### src/rtl/masked_encoder_if.sv
// Handshake bundle for masked_encoder: plaintext in, randomness in, shares out.
// The master modport is the encoder side; slave is the surrounding environment.
interface masked_encoder_if #(
    parameter int NUM_SHARES = 2,
    parameter int WIDTH      = 8
);
    logic [WIDTH-1:0]            in_data;
    logic                        in_data_valid;
    logic                        out_data_ready;
    logic [WIDTH-1:0]            in_rnd;
    logic                        in_rnd_valid;
    logic                        out_rnd_ready;
    logic [NUM_SHARES*WIDTH-1:0] out_shares;
    logic                        out_shares_valid;
    logic                        in_shares_ready;
    logic                        out_rnd_error;

    modport master (
        input  in_data, in_data_valid, in_rnd, in_rnd_valid, in_shares_ready,
        output out_data_ready, out_rnd_ready, out_shares, out_shares_valid, out_rnd_error
    );

    modport slave (
        output in_data, in_data_valid, in_rnd, in_rnd_valid, in_shares_ready,
        input  out_data_ready, out_rnd_ready, out_shares, out_shares_valid, out_rnd_error
    );
endinterface

### src/rtl/masked_encoder.sv
// Splits a plaintext word into NUM_SHARES Boolean shares using RNG beats.
// Optional zero-beat RNG check: define MASKED_ENCODER_RND_CHECK_EN.
module masked_encoder #(
    parameter int NUM_SHARES = 2,
    parameter int WIDTH      = 8
) (
    input  logic          in_clock,
    input  logic          in_reset_n,
    masked_encoder_if.master bus
);
    localparam int CW = $clog2(NUM_SHARES);
    localparam logic [CW-1:0] LAST = CW'(NUM_SHARES - 2);

    typedef enum logic [1:0] {IDLE, GATHER, OUTPUT} state_t;

    state_t state, state_nxt;

    logic data_rdy_q, rnd_rdy_q, vld_q;
    logic data_hs, rnd_hs, shares_hs, last_beat;

    logic [WIDTH-1:0]                        acc;
    logic [CW-1:0]                           cnt;
    logic [NUM_SHARES-2:0][WIDTH-1:0]        rnd_reg, rnd_nxt;
    logic [NUM_SHARES-1:0][WIDTH-1:0]        shares_q, shares_nxt;

    assign data_hs   = bus.in_data_valid   & data_rdy_q;
    assign rnd_hs    = bus.in_rnd_valid    & rnd_rdy_q;
    assign shares_hs = bus.in_shares_ready & vld_q;
    assign last_beat = rnd_hs && (cnt == LAST);

    always_comb begin
        state_nxt = state;
        case (state)
            IDLE:    if (data_hs)   state_nxt = GATHER;
            GATHER:  if (last_beat) state_nxt = OUTPUT;
            OUTPUT:  if (shares_hs) state_nxt = IDLE;
            default: state_nxt = IDLE;
        endcase
    end

    // The beat arriving this cycle is folded in so the completing beat lands
    // straight in the share register without waiting a cycle.
    always_comb begin
        rnd_nxt = rnd_reg;
        for (int i = 0; i < NUM_SHARES - 1; i++)
            if (cnt == CW'(i)) rnd_nxt[i] = bus.in_rnd;
    end

    assign shares_nxt = {acc ^ bus.in_rnd, rnd_nxt};

    // Handshake flags are registered from next state so outputs never see inputs.
    always_ff @(posedge in_clock) begin
        if (!in_reset_n) begin
            state      <= IDLE;
            data_rdy_q <= 1'b0;
            rnd_rdy_q  <= 1'b0;
            vld_q      <= 1'b0;
            acc        <= '0;
            cnt        <= '0;
            rnd_reg    <= '0;
            shares_q   <= '0;
        end else begin
            state      <= state_nxt;
            data_rdy_q <= (state_nxt == IDLE);
            rnd_rdy_q  <= (state_nxt == GATHER);
            vld_q      <= (state_nxt == OUTPUT);
            if (data_hs) begin
                acc <= bus.in_data;
                cnt <= '0;
            end
            if (rnd_hs) begin
                rnd_reg <= rnd_nxt;
                acc     <= acc ^ bus.in_rnd;
                cnt     <= cnt + 1'b1;
            end
            if (last_beat) shares_q <= shares_nxt;
        end
    end

    assign bus.out_data_ready   = data_rdy_q;
    assign bus.out_rnd_ready    = rnd_rdy_q;
    assign bus.out_shares_valid = vld_q;
    assign bus.out_shares       = shares_q;

`ifdef MASKED_ENCODER_RND_CHECK_EN
    logic err_q;
    always_ff @(posedge in_clock) begin
        if (!in_reset_n)                       err_q <= 1'b0;
        else if (rnd_hs && bus.in_rnd == '0)   err_q <= 1'b1;
    end
    assign bus.out_rnd_error = err_q;
`else
    assign bus.out_rnd_error = 1'b0;
`endif
endmodule

### src/flat_wrapper.sv
// flat-port wrapper written by rule: the top's interface ports become plain ports
module masked_encoder_flat 
#(
    parameter int NUM_SHARES = 2,
    parameter int WIDTH      = 8
)
  (in_clock, in_reset_n, bus_in_data, bus_in_data_valid, bus_in_rnd, bus_in_rnd_valid, bus_in_shares_ready, bus_out_data_ready, bus_out_rnd_ready, bus_out_shares, bus_out_shares_valid, bus_out_rnd_error);
  masked_encoder_if #(.NUM_SHARES(NUM_SHARES), .WIDTH(WIDTH)) bus_i ();
  input  logic in_clock;
  input  logic in_reset_n;
  input wire logic [$bits(bus_i.in_data)-1:0] bus_in_data;
  input wire logic [$bits(bus_i.in_data_valid)-1:0] bus_in_data_valid;
  input wire logic [$bits(bus_i.in_rnd)-1:0] bus_in_rnd;
  input wire logic [$bits(bus_i.in_rnd_valid)-1:0] bus_in_rnd_valid;
  input wire logic [$bits(bus_i.in_shares_ready)-1:0] bus_in_shares_ready;
  output wire logic [$bits(bus_i.out_data_ready)-1:0] bus_out_data_ready;
  output wire logic [$bits(bus_i.out_rnd_ready)-1:0] bus_out_rnd_ready;
  output wire logic [$bits(bus_i.out_shares)-1:0] bus_out_shares;
  output wire logic [$bits(bus_i.out_shares_valid)-1:0] bus_out_shares_valid;
  output wire logic [$bits(bus_i.out_rnd_error)-1:0] bus_out_rnd_error;
  assign bus_i.in_data = bus_in_data;
  assign bus_i.in_data_valid = bus_in_data_valid;
  assign bus_i.in_rnd = bus_in_rnd;
  assign bus_i.in_rnd_valid = bus_in_rnd_valid;
  assign bus_i.in_shares_ready = bus_in_shares_ready;
  assign bus_out_data_ready = bus_i.out_data_ready;
  assign bus_out_rnd_ready = bus_i.out_rnd_ready;
  assign bus_out_shares = bus_i.out_shares;
  assign bus_out_shares_valid = bus_i.out_shares_valid;
  assign bus_out_rnd_error = bus_i.out_rnd_error;
  masked_encoder #(.NUM_SHARES(NUM_SHARES), .WIDTH(WIDTH)) u_core (.in_clock(in_clock), .in_reset_n(in_reset_n), .bus(bus_i));
endmodule
### config.mk
export PLATFORM = asap7
export DESIGN_NAME = masked_encoder_flat
export DESIGN_NICKNAME = d
export VERILOG_FILES = /design/src/rtl/masked_encoder_if.sv /design/src/rtl/masked_encoder.sv /design/src/flat_wrapper.sv
export SDC_FILE = /design/constraint.sdc
export NUM_CORES = 1
export LEC_CHECK = 0
export CELL_PAD_IN_SITES_DETAIL_PLACEMENT = 1
export CELL_PAD_IN_SITES_GLOBAL_PLACEMENT = 1
export CORE_MARGIN = 3
export CORE_UTILIZATION = 47
export CORNER = TC
export CTS_BUF_LIST = BUFx16f_ASAP7_75t_R
export CTS_CLUSTER_SIZE = 20
export DETAILED_ROUTE_END_ITERATION = 16
export DONT_BUFFER_PORTS = 1
export PLACE_DENSITY_LB_ADDON = 0.1
export SYNTH_ARGS = -nofsm -noshare
export SYNTH_HDL_FRONTEND = slang
export SYNTH_SLANG_ARGS = --single-unit
### constraint.sdc
# times in ps, capacitances in fF
create_clock -name in_clock -period 260 [get_ports in_clock]
set_input_delay 39 -clock in_clock [delete_from_list [all_inputs] [get_ports in_clock]]
set_output_delay 39 -clock in_clock [all_outputs]
set_load 1 [all_outputs]
# Word-level counts from Yosys, hierarchy flattened
# Cells that the tools add are included.
[totals] register_bits=38 input_bits=21 output_inout_bits=20 elab_cells=32
[classes] addsub=1 n_eq_ne=4 n_mux=9 bitwise_logic=5 reduce_logical=4
[op_table] op="8-bit two-way mux" n=3
[op_table] op="8-bit bitwise XOR" n=1
[op_table] op="2-bit two-way mux" n=3
[op_table] op="2-bit case mux with 3 select lines" n=1
[op_table] op="2-bit by 1-bit == test with 1-bit output, second input constant" n=2
[op_table] op="2-bit == test, second input constant" n=2
[op_table] op="2-bit logical NOT" n=2
[op_table] op="1-bit bitwise AND" n=3
[op_table] op="1-bit two-way mux" n=2
[op_table] op="2-bit nonzero test" n=1
[op_table] op="1-bit adder, second input constant" n=1
[op_table] op="1-bit logical AND" n=1
[op_table] op="1-bit NOT" n=1

# Longest topological paths before layout
# Gate-level depths: netlist of the first run.
[depth] ltp_word=5 mapped_depth=6

# Worst setup path before layout of the first run
# OpenSTA, ideal clock, no wires.
[synth_timing] path_kind="reg2reg" startpoint="register u_core.state[0] (netlist name)" endpoint="register u_core.shares_q, in the netlist u_core.bus.out_shares[3]" arrival_ps=191.7 t_required_ps=242.2 path_slack_ps=50.5 path_stages_with_launch=7 path_buffers=2 period_less_slack_ps=209.5 path_cell_list="DFFHQNx1 -> INVx3 -> AND3x1 -> BUFx6f -> BUFx12f -> AND2x2 -> OA21x2"
[synth_rtl] element="to (signal assigned)" line_no="masked_encoder.sv:76" text="if (last_beat) shares_q <= shares_nxt;"
[synth_rtl] element="to (decl)" line_no="masked_encoder.sv:24" text="logic [NUM_SHARES-1:0][WIDTH-1:0] shares_q, shares_nxt;"

==> results by stage, run 1 <==
Drt:
- Wires add up to just under 500 um.
- The final route contains around 1400 vias.
- The number of design rule violations left after detail routing is 0.
- The average wire per cell in the routed design is roughly 2.3 um.
- The number of detailed-route iterations in the first pass is 2.
- The number of nets with antenna violations after routing is 0.
- Dividing the detail-routed via count by the number of cells gives around 6.6.
- The number of DRC violations after detailed-routing iteration 0 is 72.

Clocking:
- Post-CTS timing repair inserted 0 buffers for setup.
- The clock insertion delay at the later pin of the skew report is about 37 ps.
- The buffer type at the clock tree root is BUFx16f.
- The number of instances resized during post-cts repair is 0.
- The number of hold buffers added after cts is 0.
- TritonCTS built the clock tree.
- Clock-pin slew was measured on the worst setup and hold paths at between 10 and 15 ps.
- The number of H-tree branching levels is 1.
- Counting every sink on the clock net gives 28.
- Counting the buffers created by CTS gives 3.
- The clock passes through at most 2 buffers.

Setup path:
- The critical register-to-register path startpoint is u_core.state[0]$_SDFF_PN0_.
- The depth of the worst register-to-register path is 5.
- The start-to-end type of the worst setup path is flop to flop.
- The type of element launching the critical path is a flop.
- The largest fanout on the critical path is 29.
- The endpoint arrival time on the critical path is about 270 ps.
- Data on the critical path is required at its endpoint by ~290 ps.
- The most critical setup path has its startpoint at u_core.state[0]$_SDFF_PN0_.
- The nature of the critical path endpoint is a flop.

Layout:
- The storage element area is approximately 8.2 um2.
- The area growth from synthesis to layout is 4.23%.
- The total area of multi-input combinational cells is just over 10 um2.
- The final net count is roughly 180.
- The number of inserted filler cells in the final layout is roughly 300.
- The fraction of final layout cells sized beyond drive strength 1 is 0.302.
- The final design utilization is 0.514.
- The repair_antennas step left the layout with diodes totalling 0.
- Summing all non-filler instances in the final layout gives an area of 22.3 um2.

Placed design:
- Routability-driven placement finished with a final weighted congestion of approximately 0.49.
- The count of input and output buffers is 0.
- The wire-length estimate of the detail-placed layout is ~380 um.
- After detailed placement, the total cell area comes to 21.3 um2.

STA:
- The headroom to the max-slew limit is 0.766.
- The final hold slack is 4.11 ps.
- The final hold violation count was 0.
- Setup violations remaining at the end of the flow were counted as 0.
- The final critical delay including setup and external delays is between 200 and 250 ps.
- On the final layout, the worst clock skew is ~1.8 ps.
- The slew of the pin with the lowest slew margin is roughly 75 ps.
- The final count of pins violating max slew is 0.
- Setup repair after global routing left no endpoint under its margin.
- The final critical-path share of the clock period is 0.927.
- The fmax is 4150 MHz.
- Adding up every negative setup slack in the final design gives 0 ps.

Floorplan:
- The area inside the core boundary is roughly 43 um2.
- The die is around 13 um wide.
- In this run the core area contains 24 standard-cell rows.
- The top-level port count is between 40 and 50.
- The floorplan step defined a die boundary enclosing around 160 um2.
- The starting density of the core is 0.493.
- The vertical extent of the die is 12.7 um.

Power and ir drop:
- VDD sags by at most 3.49 mV.
- In this run the power density over the cells is roughly 14000 nW/um2.
- Summed over all cells, the static leakage comes to roughly 20 nW.
- The total power draw is 319 uW.

Logic synthesis:
- The largest total area in the synthesized netlist belongs to DFFHQNx1.
- The warning count from the yosys run is 1.
- The post-synthesis sequential area ratio is 0.381.
- Summing every instance area after synthesis gives 21.4 um2.
- The gate count after technology mapping is 166.
- Among all flip-flop cells after synthesis, the most frequent one is DFFHQNx1.
- In the synthesized netlist, the cells that appear most often are 28 x DFFHQNx1, 26 x INVx1, 11 x OA21x2.
- The share of synthesized area in the top cell type comes to 0.381.
- The cell with the most instances after synthesis is DFFHQNx1.
- Sorting the synthesized cells by area gives the leading types as DFFHQNx1 38%, XOR2x2 6.0%, INVx1 5.3%.
- The synthesized net count is ~190.
- The synthesized design contains 28 register bits.
- The share of flip-flops with an asynchronous set or reset is 0.
- The average instance in the mapped netlist occupies approximately 0.13 um2.
- The netlist uses 24 different library cells.

Min path:
- The startpoint identified for the worst hold timing path is in_reset_n.
- Counting instances, the worst hold path has a depth of 1.
- The worst min-delay path class is input port to flop.

GRT:
- The number of global-route vias before repair was about 1400.
- The first global-routing pass estimated approximately 740 um of wire.
- Across every metal layer, demand over resource in global routing totals 0.0362.
- The largest net degree at the start of global routing is 30.
- Global routing finished with a remaining overflow of 0.

Outcome:
- The flow ran to the end, and the final reports show no timing, DRC or antenna violations.

Job:
- The tool flagged a number of max-cap violations equal to 0.
## stage by stage
step / std cells / worst slack (ps)
after floorplan: 166 / 50.5
after global placement: 203 / 24.5
after detailed placement: 203 / 18.3
after CTS: 207 / 20.9
after global routing: 207 / 11.2
final: 207 / 19.1
## logic make-up after synthesis
kind of cell              synth area share
AOI/OAI and AO/OA                    0.232
buffers and inverters                0.146
and+or+nand+nor                      0.178
DFF                                  0.381
xor gates and xnor gates            0.0599
other                              0.00204
## final cells by class
class,count,area share
clock inverter,1,0.00327
sequential,28,0.366
inverter,28,0.0569
tie,1,0.00196
timing repair buffer,3,0.0144
tap,48,0.0627
multi-input combinational,95,0.452
clock buffer,3,0.0431
## placed cells by master (no fill, tap or decap)
cell and instances:
DFFHQNx1 28, INVx1 26, OA21x2 11, AO21x1 9, NAND2x1 9, AND2x2 9
NOR2x1 9, OAI21x1 8, AND4x1 8, AO32x1 8, XOR2x2 8, OA211x2 8
AND3x1 4, BUFx16f 3, INVx3 2, BUFx3 2, INVx2 1, NAND2x2 1
AO22x2 1, AND2x4 1, AOI21x1 1, TIELOx1 1, BUFx6f 1
## worst paths after layout
check                                                to  slack, ps
setup / recovery  u_core.bus.out_shares[7]$_SDFFE_PN0P_         19
hold / removal    u_core.bus.out_shares[3]$_SDFFE_PN0P_          4
setup reg to reg  u_core.bus.out_shares[7]$_SDFFE_PN0P_         19
hold reg to reg              u_core.state[0]$_SDFF_PN0_         63
## per-layer routing
metal / track usage / up-vias / part of all wire / wire, um
M1: - / 530 / - / -
M2: 0.0639 / 741 / 0.33 / 162
M3: 0.0623 / 64 / 0.41 / 201
M4: 0.0297 / 29 / 0.14 / 69
M5: 0.0246 / 0 / 0.11 / 51
M6: 0 / 0 / 0 / 0
M7: 0 / - / 0 / 0
## flip-flops by register name, summed over array words and instances (netlist names)
register	cells
u_core.acc	8
u_core.bus.out_data_ready	1
u_core.bus.out_shares	16
u_core.bus.out_shares_valid	1
u_core.cnt	1
u_core.state	1
## critical path: stages (launching register included)
cell and delay (ps):
DFFHQNx1 67, INVx3 32, AND3x1 38, BUFx6f 33, AND2x2 30, OA21x2 21
## where the power goes
part / switching, mW / leakage (nW) / internal [mW] / total [mW]
logic: 0.0214 / 12.1 / 0.0227 / 0.0441
registers: 0.00558 / 6.20 / 0.141 / 0.146
clock network: 0.0467 / 1.61 / 0.0817 / 0.128
Power figures use the tool's default switching activity.
==> run 2: changes to the inputs <==
--- a/constraint.sdc
+++ b/constraint.sdc
@@ -3,3 +3,3 @@
 set_input_delay 39 -clock in_clock [delete_from_list [all_inputs] [get_ports in_clock]]
 set_output_delay 39 -clock in_clock [all_outputs]
-set_load 1 [all_outputs]
+set_load 5 [all_outputs]
==> results by stage, run 2 (same netlist as run 1, synthesis figures left out) <==
Outcome:
- The flow ran to the end, and the final reports show no timing, DRC or antenna violations.

Drt:
- The number of DRC violations after detailed-routing iteration 0 is 15 (-79%).
- The average wire per cell in the routed design is 2.32 um (-1.0%).
- The number of design rule violations left after detail routing is 0 (unchanged).
- The number of detailed-route iterations in the first pass is 3 (+1).
- The average vias per placed instance was 6.52 (-1.0%).
- The total wire length is 480 um (-1.0%).
- The number of vias in the routed layout came to 1350 (-1.0%).
- The number of nets with antenna violations after routing is 0 (unchanged).

Clocking:
- The buffer type at the clock tree root is BUFx16f.
- The count of clock tree sinks is 28 (unchanged).
- The clock insertion delay at the later pin of the skew report is 37 ps (about the same).
- The number of hold buffers added after cts is 0 (unchanged).
- The number of H-tree branching levels is 1 (unchanged).
- The number of instances resized during post-cts repair was 0 (unchanged).
- TritonCTS built the clock tree.
- The number of buffers added by the clock tree synthesis step came to 3 (unchanged).
- The post-CTS setup buffer count is 0 (unchanged).
- The clock transition time at the flip-flop clock pins of the worst setup and hold paths came to 12 ps (about the same).
- The largest buffer count on any clock path is 2 (unchanged).

STA:
- The final critical-path share of the clock period was 0.878 (-0.0489).
- The final hold violation count is 0 (unchanged).
- The final critical delay including setup and external delays was 228 ps (-12.7 ps).
- The headroom to the max-slew limit is 0.773 (+0.00655).
- The final count of pins violating max slew was 0 (unchanged).
- The final hold slack is 3.76 ps (-0.355 ps).
- The post-route setup TNS was 0 ps (unchanged).
- The worst-case clock skew was 1.77 ps (-0.0384 ps).
- The fmax came to 4380 MHz (+5.6%).
- The total of endpoints with negative setup slack in the final report is 0 (unchanged).
- The slew of the pin with the lowest slew margin was 72.7 ps (-2.10 ps).
- Setup repair after global routing left no endpoint under its margin.

Power and ir drop:
- The leakage power summed over all cells came to 20.1 nW (+0.95%).
- The total power draw is 324 uW (+1.5%).
- The power density of the placed cells is 14500 nW/um2 (+1.2%).
- The maximum resistive drop on vdd is 3.66 mV (+4.8%).

Floorplan:
- The floorplan die area is 163 um2 (unchanged).
- The floorplan row count was 24 (unchanged).
- The top-level port count came to 41 (unchanged).
- The area inside the core boundary came to 43.4 um2 (unchanged).
- The die boundary width is 12.7 um (unchanged).
- The vertical extent of the die was 12.7 um (unchanged).
- The starting density of the core is 0.493 (unchanged).

Setup path:
- The signal on the critical path passes through INVx3 -> AND3x1 -> BUFx6f -> AND2x2 -> OA21x2.
- The worst setup path is launched from a flop.
- The beginning of the critical path is u_core.state[0]$_SDFF_PN0_.
- The critical register-to-register path startpoint is u_core.state[0]$_SDFF_PN0_.
- The delay of the slowest cell on the worst path is 68 ps (about the same).
- The largest fanout on the critical path was 33 (+14%).
- The register-to-register path setup slack is 32 ps (+13 ps).
- The depth of the worst register-to-register path is 5 (unchanged).
- The most critical setup path has its endpoint at u_core.bus.out_shares[7]$_SDFFE_PN0P_.
- The endpoint arrival time on the critical path came to 255 ps (-14 ps).
- The worst setup path is of the flop to flop kind.
- The required time reported for the critical path endpoint is 287 ps (about the same).
- The largest individual stage delay along the critical path comes from the cell DFFHQNx1.
- The worst register-to-register path ends at u_core.bus.out_shares[7]$_SDFFE_PN0P_.
- STA classifies the critical path endpoint as a flop.

Layout:
- The storage element area is 8.16 um2 (unchanged).
- The antenna diode count is 0 (unchanged).
- The area growth from synthesis to layout is 4.57%.
- The final net count is 182 (+0.55%).
- The number of inserted filler cells in the final layout is 298 (+0.34%).
- The area of all placed cells without fillers is 22.4 um2 (+0.33%).
- The fraction of final layout cells sized beyond drive strength 1 is 0.302 (unchanged).
- The number of flip-flops in the largest register was 16 (unchanged).
- The total area of multi-input combinational cells is 10.1 um2 (unchanged).
- In the layout the commonest cells are 28 x DFFHQNx1, 26 x INVx1, 11 x OA21x2.
- The library cell used most frequently in the layout, excluding fill and tap cells, is DFFHQNx1.

Placed design:
- The count of input and output buffers was 0 (unchanged).
- The total cell area at the placement stage is 21.4 um2 (+0.69%).
- The detailed placement HPWL is 373 um (-0.69%).
- The final estimated routing congestion in global placement is 0.489 (-1.2%).

Min path:
- The launch instance of the worst min-delay path is in_reset_n.
- In this run the worst hold path is classified as input port to flop.
- The worst hold path cell count is 1 (unchanged).

Job:
- The max-cap violation count is 0 (unchanged).

GRT:
- The remaining global-route overflow was 0 (unchanged).
- The largest net degree at the start of global routing is 34 (+13%).
- The total routing usage reported by global routing is 0.0353 (-0.000920).
- The wire length of the first global-routing pass was 727 um (-1.9%).
- The number of global-route vias before repair was 1360 (-0.37%).
run 2: per-layer routing:
layer	track usage	up-vias	wire (um)
M7	0	-	0
M6	0	0	0
M5	0.0199	2	44
M4	0.0295	32	71
M3	0.0642	75	200
M2	0.0614	710	163
M1	-	531	-
run 2: through the flow:
stage | utilization | setup WS [ps] | std cells
after floorplan | - | 50.5 | 166
after global placement | 0.494 | 36.7 | 204
after detailed placement | 0.494 | 31.0 | 204
after CTS | 0.516 | 34.6 | 207
after global routing | 0.516 | 27.0 | 207
final | 0.516 | 31.8 | 207
run 2: cell type report:
type	count	share of cell area
tap	48	0.0625
inverter	28	0.0567
multi-input combinational	95	0.450
sequential	28	0.365
clock buffer	3	0.0430
timing repair buffer	4	0.0208
tie	1	0.00195
run 2: worst min-delay path by stage:
stage	to	slack, ps
2_1_floorplan	u_core.acc[0]$_SDFFE_PN0P_	59
3_3_place_gp	u_core.bus.out_shares[7]$_SDFFE_PN0P_	46
3_5_place_dp	u_core.bus.out_shares[2]$_SDFFE_PN0P_	46
4_1_cts	u_core.bus.out_shares[7]$_SDFFE_PN0P_	4
5_1_grt	u_core.bus.out_shares[2]$_SDFFE_PN0P_	3
6_report	u_core.bus.out_shares[2]$_SDFFE_PN0P_	4
run 2: worst max-delay path, delay by kind of cell, from the launching register on:
family,cells,cell delay [ps]
flops,1,68
simple gates,2,67
buf+inv,2,53
compound gates,1,20
run 2: power by group:
group	internal [mW]	switching, mW	leakage, nW
clock	0.0802	0.0440	1.53
combinational	0.0240	0.0290	12.4
sequential	0.141	0.00549	6.20
total	0.245	0.0785	20.1
==> run 3: changes to the inputs <==
- CORE_MARGIN: 3 -> 1.2
- CORE_UTILIZATION: 47 -> 51
- clock period: 260 -> 280 ps (I/O delays scaled with it)
==> results by stage, run 3 (same netlist as run 1, synthesis figures left out) <==
Floorplan:
- The floorplan row count is 23 (-4.2%).
- The floorplan die area came to 78.8 um2 (-51%).
- The die boundary width is 8.88 um (-30%).
- The vertical extent of the die is 8.88 um (-30%).
- The area inside the core boundary is 39.9 um2 (-8.0%).
- The starting density of the core came to 0.536 (+0.0431).
- The top-level port count is 41 (unchanged).

Clocking:
- The number of hold buffers added after cts is 0 (unchanged).
- The post-CTS setup buffer count is 0 (unchanged).
- The largest buffer count on any clock path is 2 (unchanged).
- The TritonCTS clock tree is done.
- The buffer type at the clock tree root is BUFx16f.
- The number of buffers added by the clock tree synthesis step is 3 (unchanged).
- The count of clock tree sinks is 28 (unchanged).
- The clock insertion delay at the later pin of the skew report was 37 ps (about the same).
- The number of instances resized during post-cts repair is 0 (unchanged).
- The clock transition time at the flip-flop clock pins of the worst setup and hold paths is 14 ps (+2 ps).
- The number of H-tree branching levels is 1 (unchanged).

Drt:
- The average wire per cell in the routed design was 1.92 um (-17%).
- The total length of routed M4 wires is 34 um (-52%).
- The total wire length was 392 um (-18%).
- The routed length on M3 came to 166 um (-17%).
- The number of design rule violations left after detail routing is 0 (unchanged).
- The number of nets with antenna violations after routing is 0 (unchanged).
- The M2 wire length is 156 um (-4.3%).
- The number of vias in the routed layout came to 1339 (-0.81%).
- The average vias per placed instance is 6.56 (+0.64%).
- The number of DRC violations after detailed-routing iteration 0 is 26 (+11).
- The number of detailed-route iterations in the first pass is 3 (unchanged).

Power and ir drop:
- The maximum resistive drop on vdd is 4.59 mV (+25%).
- The combinational fraction of design power came to 0.158 (-0.006).
- The switching power as a share of total power is 0.241 (-0.00131).
- The total power draw came to 298 uW (-7.9%).
- The power density of the placed cells is 13500 nW/um2 (-6.8%).
- The leakage power summed over all cells is 19.7 nW (-2.1%).
- The net load switching power came to 71.9 uW (-8.4%).
- The power share of the sequential group is 0.456 (+0.004).
- The clock share of power came to 0.386 (+0.002).
- The total internal power is 226 uW (-7.8%).

STA:
- The total of endpoints with negative setup slack in the final report is 0 (unchanged).
- The final count of pins violating max slew came to 0 (unchanged).
- The fmax is 4110 MHz (-6.2%).
- The post-route setup TNS came to 0 ps (unchanged).
- The final hold violation count is 0 (unchanged).
- The headroom to the max-slew limit is 0.772 (-0.00108).
- The slew of the pin with the lowest slew margin was 73.0 ps (+0.346 ps).
- The final critical delay including setup and external delays is 243 ps (+15.1 ps).
- Setup repair after global routing left no endpoint under its margin.
- The worst-case clock skew is 2.27 ps (+0.499 ps).
- The final critical-path share of the clock period is 0.869 (-0.00872).

Setup path:
- The depth of the worst register-to-register path was 5 (unchanged).
- The type of element launching the critical path is a flop.
- The worst register-to-register path ends at u_core.bus.out_shares[7]$_SDFFE_PN0P_.
- The endpoint arrival time on the critical path came to 270 ps (+15 ps).
- The nature of the critical path endpoint is a flop.
- The setup path with the least slack is of type flop to flop.
- The required time reported for the critical path endpoint is 307 ps (+20 ps).
- The worst register-to-register path begins at u_core.state[0]$_SDFF_PN0_.
- The largest fanout on the critical path was 24 (-27%).
- The register-to-register path setup slack is 37 ps (+5 ps).

Placed design:
- The count of input and output buffers is 0 (unchanged).
- The final estimated routing congestion in global placement came to 0.491 (+0.49%).
- The detailed placement HPWL is 292 um (-22%).

Layout:
- In the layout the commonest cells are 28 x DFFHQNx1, 26 x INVx1, 11 x OA21x2.
- The number of flip-flops in the largest register was 16 (unchanged).
- The fraction of final layout cells sized beyond drive strength 1 was 0.297 (-0.00442).
- Compared with the post-synthesis result, the final layout area differs by 3.34%.
- The final design utilization is 0.554 (+0.0385).
- The library cell used most frequently in the layout, excluding fill and tap cells, is DFFHQNx1.
- The antenna diode count came to 0 (unchanged).
- The final net count was 181 (-0.55%).

GRT:
- The wire length of the first global-routing pass was 620 um (-15%).
- The remaining global-route overflow is 0 (unchanged).
- The largest net degree at the start of global routing is 30 (-12%).
- The number of global-route vias before repair was 1309 (-3.8%).
- The total routing usage reported by global routing is 0.0618 (+0.0265).

Min path:
- The launch instance of the worst min-delay path is in_reset_n.
- The worst min-delay path class is input port to flop.
- The capture endpoint of the worst hold path is u_core.bus.out_shares[7]$_SDFFE_PN0P_.
- The worst hold path cell count came to 1 (unchanged).

Outcome:
- The run finished with clean final reports.

Job:
- The max-cap violation count was 0 (unchanged).
run 3: metal layers:
metal,share of wire,global-route usage,up-vias
M4,0.087,0.0210,27
M6,0,0,0
M3,0.42,0.111,70
M1,-,-,529
M2,0.40,0.138,713
M5,0.089,0.0339,0
M7,0,0,-
run 3: critical path: stages, from the launching register on:
cell	delay (ps)
DFFHQNx1	68
INVx3	28
AND3x1	33
BUFx3	44
AND2x2	33
OA21x2	21
run 3: metrics by stage:
| step | cells | setup WS, ps | instance area (um2) | hold WS (ps) |
|---|---|---|---|---|
| final | 204 | 36.7 | 22.1 | 7.14 |
| after global routing | 204 | 27.5 | 22.1 | 8.12 |
| after CTS | 204 | 37.3 | 22.1 | 7.05 |
| after detailed placement | 201 | 34.4 | 21.2 | 47.4 |
| after global placement | 201 | 39.8 | 21.2 | 47.3 |
| after floorplan | 166 | 70.5 | 21.4 | 59.8 |
run 3: worst max-delay path by stage:
| stage | from | end | slack, ps | cells past startpoint |
|---|---|---|---|---|
| finish | u_core.state[0]$_SDFF_PN0_ | u_core.bus.out_shares[7]$_SDFFE_PN0P_ | 37 | 5 |
| global route | u_core.state[0]$_SDFF_PN0_ | u_core.bus.out_shares[7]$_SDFFE_PN0P_ | 28 | 5 |
| CTS | u_core.state[0]$_SDFF_PN0_ | u_core.bus.out_shares[3]$_SDFFE_PN0P_ | 37 | 5 |
| detailed placement | u_core.state[0]$_SDFF_PN0_ | u_core.acc[3]$_SDFFE_PN0P_ | 34 | 5 |
| global placement | u_core.state[0]$_SDFF_PN0_ | u_core.bus.out_shares[7]$_SDFFE_PN0P_ | 40 | 5 |
| floorplan | u_core.state[0]$_SDFF_PN0_ | u_core.bus.out_shares[3]$_SDFFE_PN0P_ | 71 | 6 |
run 3: final cells by class:
type                            count  area (um2)
Fill cell                         276        17.8
Multi-Input combinational cell     95        10.1
Sequential cell                    28        8.16
Tap cell                           46        1.34
Inverter                           28        1.27
Clock buffer                        3       0.962
Timing Repair Buffer                3       0.262
Tie cell                            1      0.0437
run 3: power groups by stage:
| stage | combinational [mW] | sequential (mW) | clock [mW] |
|---|---|---|---|
| 6_report | 0.0471 | 0.136 | 0.115 |
| 5_1_grt | 0.0494 | 0.136 | 0.120 |
| 4_1_cts | 0.0476 | 0.136 | 0.115 |
| 3_5_place_dp | 0.0474 | 0.139 | 0 |
| 3_3_place_gp | 0.0467 | 0.139 | 0 |
| 2_1_floorplan | 0.0533 | 0.139 | 0 |
